### src/rtl/pipe_ctrl.sv
// Central pipeline stall/flush controller: per-stage 2-bit stall codes, trap
// entry sequencing and stale-fetch discard after a redirect.
module pipe_ctrl #(
  parameter int unsigned CNT_W = 32
) (
  input  logic             clk,
  input  logic             rst_n,
  input  logic             if_req_pending,
  input  logic             me_req_pending,
  input  logic             ex_busy,
  input  logic             id_load_use,
  input  logic             ex_redirect,
  input  logic             wb_exception_flag,
  output logic [1:0]       pc_stall,
  output logic [1:0]       if_id_stall,
  output logic [1:0]       id_ex_stall,
  output logic [1:0]       ex_me_stall,
  output logic [1:0]       me_wb_stall,
  output logic             trap_redirect,
  output logic [CNT_W-1:0] stall_cnt
);

  localparam logic [1:0] NEXT = 2'b00;
  localparam logic [1:0] KEEP = 2'b01;
  localparam logic [1:0] ZERO = 2'b10;

  typedef enum logic [1:0] {
    RUN        = 2'b00,
    TRAP_DRAIN = 2'b01,
    DISCARD    = 2'b10
  } state_t;

  state_t     state;
  state_t     state_nxt;
  logic       trap_prev;
  logic       trap_c;
  logic [1:0] pc_c;
  logic [1:0] if_id_c;
  logic [1:0] id_ex_c;
  logic [1:0] ex_me_c;
  logic [1:0] me_wb_c;
  logic       any_pending_c;

  assign any_pending_c = me_req_pending | if_req_pending;

  // State register, pulse history and saturating stall counter
  always_ff @(posedge clk or negedge rst_n) begin
    if (!rst_n) begin
      state     <= RUN;
      trap_prev <= 1'b0;
      stall_cnt <= '0;
    end else begin
      state     <= state_nxt;
      trap_prev <= trap_c;
      if ((pc_c != NEXT) && (stall_cnt != {CNT_W{1'b1}})) begin
        stall_cnt <= stall_cnt + CNT_W'(1);
      end
    end
  end

  // Next-state and per-stage command resolution
  always_comb begin
    state_nxt = state;
    trap_c    = 1'b0;
    pc_c      = NEXT;
    if_id_c   = NEXT;
    id_ex_c   = NEXT;
    ex_me_c   = NEXT;
    me_wb_c   = NEXT;

    unique case (state)
      RUN: begin
        if (wb_exception_flag) begin
          pc_c    = KEEP;
          if_id_c = ZERO;
          id_ex_c = ZERO;
          ex_me_c = ZERO;
          me_wb_c = ZERO;
          if (any_pending_c) begin
            state_nxt = TRAP_DRAIN;
          end else begin
            // Suppress a back-to-back pulse if the flag lingers in WB
            trap_c = ~trap_prev;
          end
        end else if (me_req_pending) begin
          pc_c    = KEEP;
          if_id_c = KEEP;
          id_ex_c = KEEP;
          ex_me_c = KEEP;
          me_wb_c = ZERO;
        end else if (ex_busy) begin
          pc_c    = KEEP;
          if_id_c = KEEP;
          id_ex_c = KEEP;
          ex_me_c = ZERO;
        end else if (id_load_use) begin
          pc_c    = KEEP;
          if_id_c = KEEP;
          id_ex_c = ZERO;
        end else if (ex_redirect) begin
          if_id_c = ZERO;
          id_ex_c = ZERO;
          if (if_req_pending) begin
            state_nxt = DISCARD;
          end
        end else if (if_req_pending) begin
          pc_c    = KEEP;
          if_id_c = ZERO;
        end
      end

      TRAP_DRAIN: begin
        pc_c    = KEEP;
        if_id_c = ZERO;
        id_ex_c = ZERO;
        ex_me_c = ZERO;
        me_wb_c = ZERO;
        if (!any_pending_c) begin
          trap_c    = ~trap_prev;
          state_nxt = RUN;
        end
      end

      DISCARD: begin
        pc_c    = KEEP;
        if_id_c = ZERO;
        if (wb_exception_flag) begin
          id_ex_c = ZERO;
          ex_me_c = ZERO;
          me_wb_c = ZERO;
          if (any_pending_c) begin
            state_nxt = TRAP_DRAIN;
          end else begin
            trap_c    = ~trap_prev;
            state_nxt = RUN;
          end
        end else begin
          if (me_req_pending) begin
            id_ex_c = KEEP;
            ex_me_c = KEEP;
            me_wb_c = ZERO;
          end else if (ex_busy) begin
            id_ex_c = KEEP;
            ex_me_c = ZERO;
          end else if (id_load_use) begin
            id_ex_c = ZERO;
          end
          // Stale response lands this cycle; if_id already bubbled above
          if (!if_req_pending) begin
            state_nxt = RUN;
          end
        end
      end

      default: begin
        state_nxt = RUN;
      end
    endcase
  end

  // Everything bubbles while reset is held
  assign pc_stall      = rst_n ? pc_c    : ZERO;
  assign if_id_stall   = rst_n ? if_id_c : ZERO;
  assign id_ex_stall   = rst_n ? id_ex_c : ZERO;
  assign ex_me_stall   = rst_n ? ex_me_c : ZERO;
  assign me_wb_stall   = rst_n ? me_wb_c : ZERO;
  assign trap_redirect = rst_n & trap_c;

endmodule

### config.mk
export PLATFORM = asap7
export DESIGN_NAME = pipe_ctrl
export DESIGN_NICKNAME = d
export VERILOG_FILES = /design/src/rtl/pipe_ctrl.sv
export SDC_FILE = /design/constraint.sdc
export NUM_CORES = 1
export LEC_CHECK = 0
export BUFFER_PORTS_ARGS = -buffer_cell BUFx2_ASAP7_75t_R
export CAP_MARGIN = 20
export CORE_UTILIZATION = 34
export CORNER = BC
export DETAILED_ROUTE_END_ITERATION = 8
export SYNTH_ARGS = -nofsm -noshare
export SYNTH_HDL_FRONTEND = slang
export SYNTH_SLANG_ARGS = --single-unit
### constraint.sdc
# times in ps, capacitances in fF
create_clock -name clk -period 340 [get_ports clk]
set_clock_uncertainty 10 [all_clocks]
set_input_delay 51 -clock clk [delete_from_list [all_inputs] [get_ports clk]]
set_output_delay 51 -clock clk [all_outputs]
set_load 2 [all_outputs]
==> qor.csv <==
metric;value;unit
Final min period;286;ps
Least-Margin Pin Slew;69.4;ps
sequential fraction of the synthesis area;0.447;
RSZ-0062 raised after global routing;false;
Routed Antenna Nets;0;
Yosys top cell by area;DFFASRHQNx1;
post-DP HPWL;445;um
final setup fails;0;
1st-pass router iterations;2;
dominant cells by area after synthesis;DFFASRHQNx1 (45%), XNOR2x2 (11%), INVx1 (5.8%);
Starting Density;0.348;
Leak Pwr;20.7;nW
Routed wire per std cell;1.56;um
share of cells above drive strength 1;0.367;
Total Power;0.000513;W
syn_area_per_cell;0.141;um^2
top-count cell post-synth;INVx1;
Core Region;85.3;um^2
Simple-Gate Fraction of Synth Area;0.257;
post-synthesis compound-gate area fraction;0.0801;
Worst Setup Path Type;reg -> reg;
Slew HR;0.783;
Placed Cells;356;
Post-Syn Area;29.7;um^2
CTS clk-pin slew, worst paths;28;ps
status;finished clean;
port bufs;49;
Hold Crit Class;in -> async;
maximum fanout along the worst path;10;
Fmax;3490;MHz
DR WL M3;257;um
M2 Wirelength;235;um
DR vias/cell;5.65;
maxcap violations;0;
fin nets;304;
post-synthesis adder-cell area fraction;0;
vias in the first global route;1912;
largest net degree at the start of global routing;31;
Synth Instances;210;
xor-xnor portion of the synthesized cell area;0.138;
synthesis-to-finish area growth;25.1;%
CTS max path bufs;2;
yosys warns;1;
register bit total from synthesis;35;
Worst Setup End Kind;flop;
Starting DRT DRC Count;61;
M4 WL post-DR;53;um
Worst VDD drop;0.00350;V
Site Rows;34;
drt total wl;570;um
Finished Core Util;0.435;
Netlist cell types;29;
Top FF cell, synth;DFFASRHQNx1;
GRT Residual Overflow;0;
gr usage total;0.0557;
fill cell count;482;
largest family of logic cells by synthesized area;simple AND/OR/NAND/NOR gates;
type of origin of the critical path;flop;
Sink Count;35;
max-slew violations;0;
FF/Latch Area;13.3;um^2
Tcrit/Tclk final;0.842;
Setup TNS;0;ps
Worst EP required;355;ps
Reg2Reg Depth;6;
DRC;0;
Hold Vio Cnt, Final;0;
critical path data arrival time;302;ps
number of gates resized after cts;0;
post-route setup slack;53.7;ps
CTS tree;done;
H-Tree Depth;2;
via count;2062;
non-filler cells, final;365;
multi-input logic area;14.1;um^2
full die area;129;um^2
die width;11.3;um
total clock buffers created by CTS;5;
async set-reset flop share out of synthesis;1.00;
Worst-Skew Late Latency;39;ps
Die H;11.3;um
pre-CTS WS;60.1;ps
Root Driver;BUFx2;
Synth top area share;0.447;
routability cong.;0.525;
antenna cell count;0;
most frequent cells after synthesis;INVx1 (39), DFFASRHQNx1 (35), XNOR2x2 (20);
Cell Pwr Density;13800;nW/um^2
Ports;51;
first-pass GRT wire length;901;um
-- cell usage in the layout, fill, tap and decap left out, drive strengths merged --
cell | Yosys | routed
OR3 | 19 | 19
OR2 | 6 | 6
AOI22 | 1 | 1
TIEHI | 1 | 35
NOR3 | 2 | 2
INV | 39 | 41
AND4 | 4 | 4
XNOR2 | 25 | 25
OAI21 | 4 | 4
OR4 | 16 | 16
AO21 | 10 | 10
OA22 | 1 | 1
BUF | 6 | 57
TIELO | 1 | 1
OA211 | 1 | 1
DFFASRHQN | 35 | 35
AND2 | 11 | 11
AND3 | 4 | 4
AND5 | 1 | 1
OA21 | 5 | 5
AOI21 | 1 | 1
NOR2 | 13 | 13
NAND2 | 4 | 4
-- report_power, final --
group          switching [W]  leakage, nW  total, W  internal [W]
Clock              0.0000584        0.576  0.000102     0.0000437
Sequential         0.0000312         4.16  0.000206      0.000174
Combinational      0.0000980         16.0  0.000205      0.000107
-- metrics by stage --
| stage | area, um^2 | hold WS (ps) |
|---|---|---|
| global placement | 36.3 | 27.8 |
| CTS | 37.0 | 0.276 |
| detailed placement | 36.3 | 28.3 |
| floorplan | 31.1 | 24.1 |
| global route | 37.1 | 11.4 |
| finish | 37.1 | 12.8 |
-- registers in the layout (all words and copies together) (netlist names) --
register and flops:
trap_prev 1, stall_cnt 32, state 2
-- cell type report --
class | instances | share of cell area
repair buffers | 51 | 0.101
clock inverters | 2 | 0.00472
flip-flops and latches | 35 | 0.358
clock buffers | 6 | 0.0161
well taps | 68 | 0.0534
multi-input cells | 128 | 0.379
inverters | 39 | 0.0460
tie cells | 36 | 0.0424
-- kinds of logic (layout without fill, tap and decap cells) --
| kind of cell | after synthesis | in the layout |
|---|---|---|
| xor gates and xnor gates | 25 | 25 |
| other | 2 | 36 |
| AOI/OAI and AO/OA | 23 | 23 |
| buffers and inverters | 45 | 98 |
| DFF | 35 | 35 |
| and+or+nand+nor | 80 | 80 |
-- path summary, 6_finish.rpt --
kind                                     start            end  slack (ps)
worst max-delay path              stall_cnt[2]  stall_cnt[26]          54
worst min-delay path                     rst_n   stall_cnt[9]          13
worst max register to register    stall_cnt[2]  stall_cnt[26]          54
worst min register to register       trap_prev      trap_prev          29
max in group asynchronous                rst_n  stall_cnt[30]         249
min in group clk                if_req_pending       state[0]          21
-- layer usage --
layer,part of all wire,global-route usage
M5,0.040,0.0213
M7,0,0
M6,0,0
M4,0.093,0.0263
M3,0.45,0.102
M2,0.41,0.125
-- timing repair --
item	CTS	global route
hold buffers	0	1
setup buffers	0	0
endpoints found under the hold margin	0	6
-- critical path, cell delays in order, from the launching register on --
cell and delay [ps]:
DFFASRHQNx1 54, OR4x2 41, OR3x1 29, OR4x1 38, OR4x1 53, OR4x1 36
XNOR2x1 10
Power figures use the tool's default switching activity.
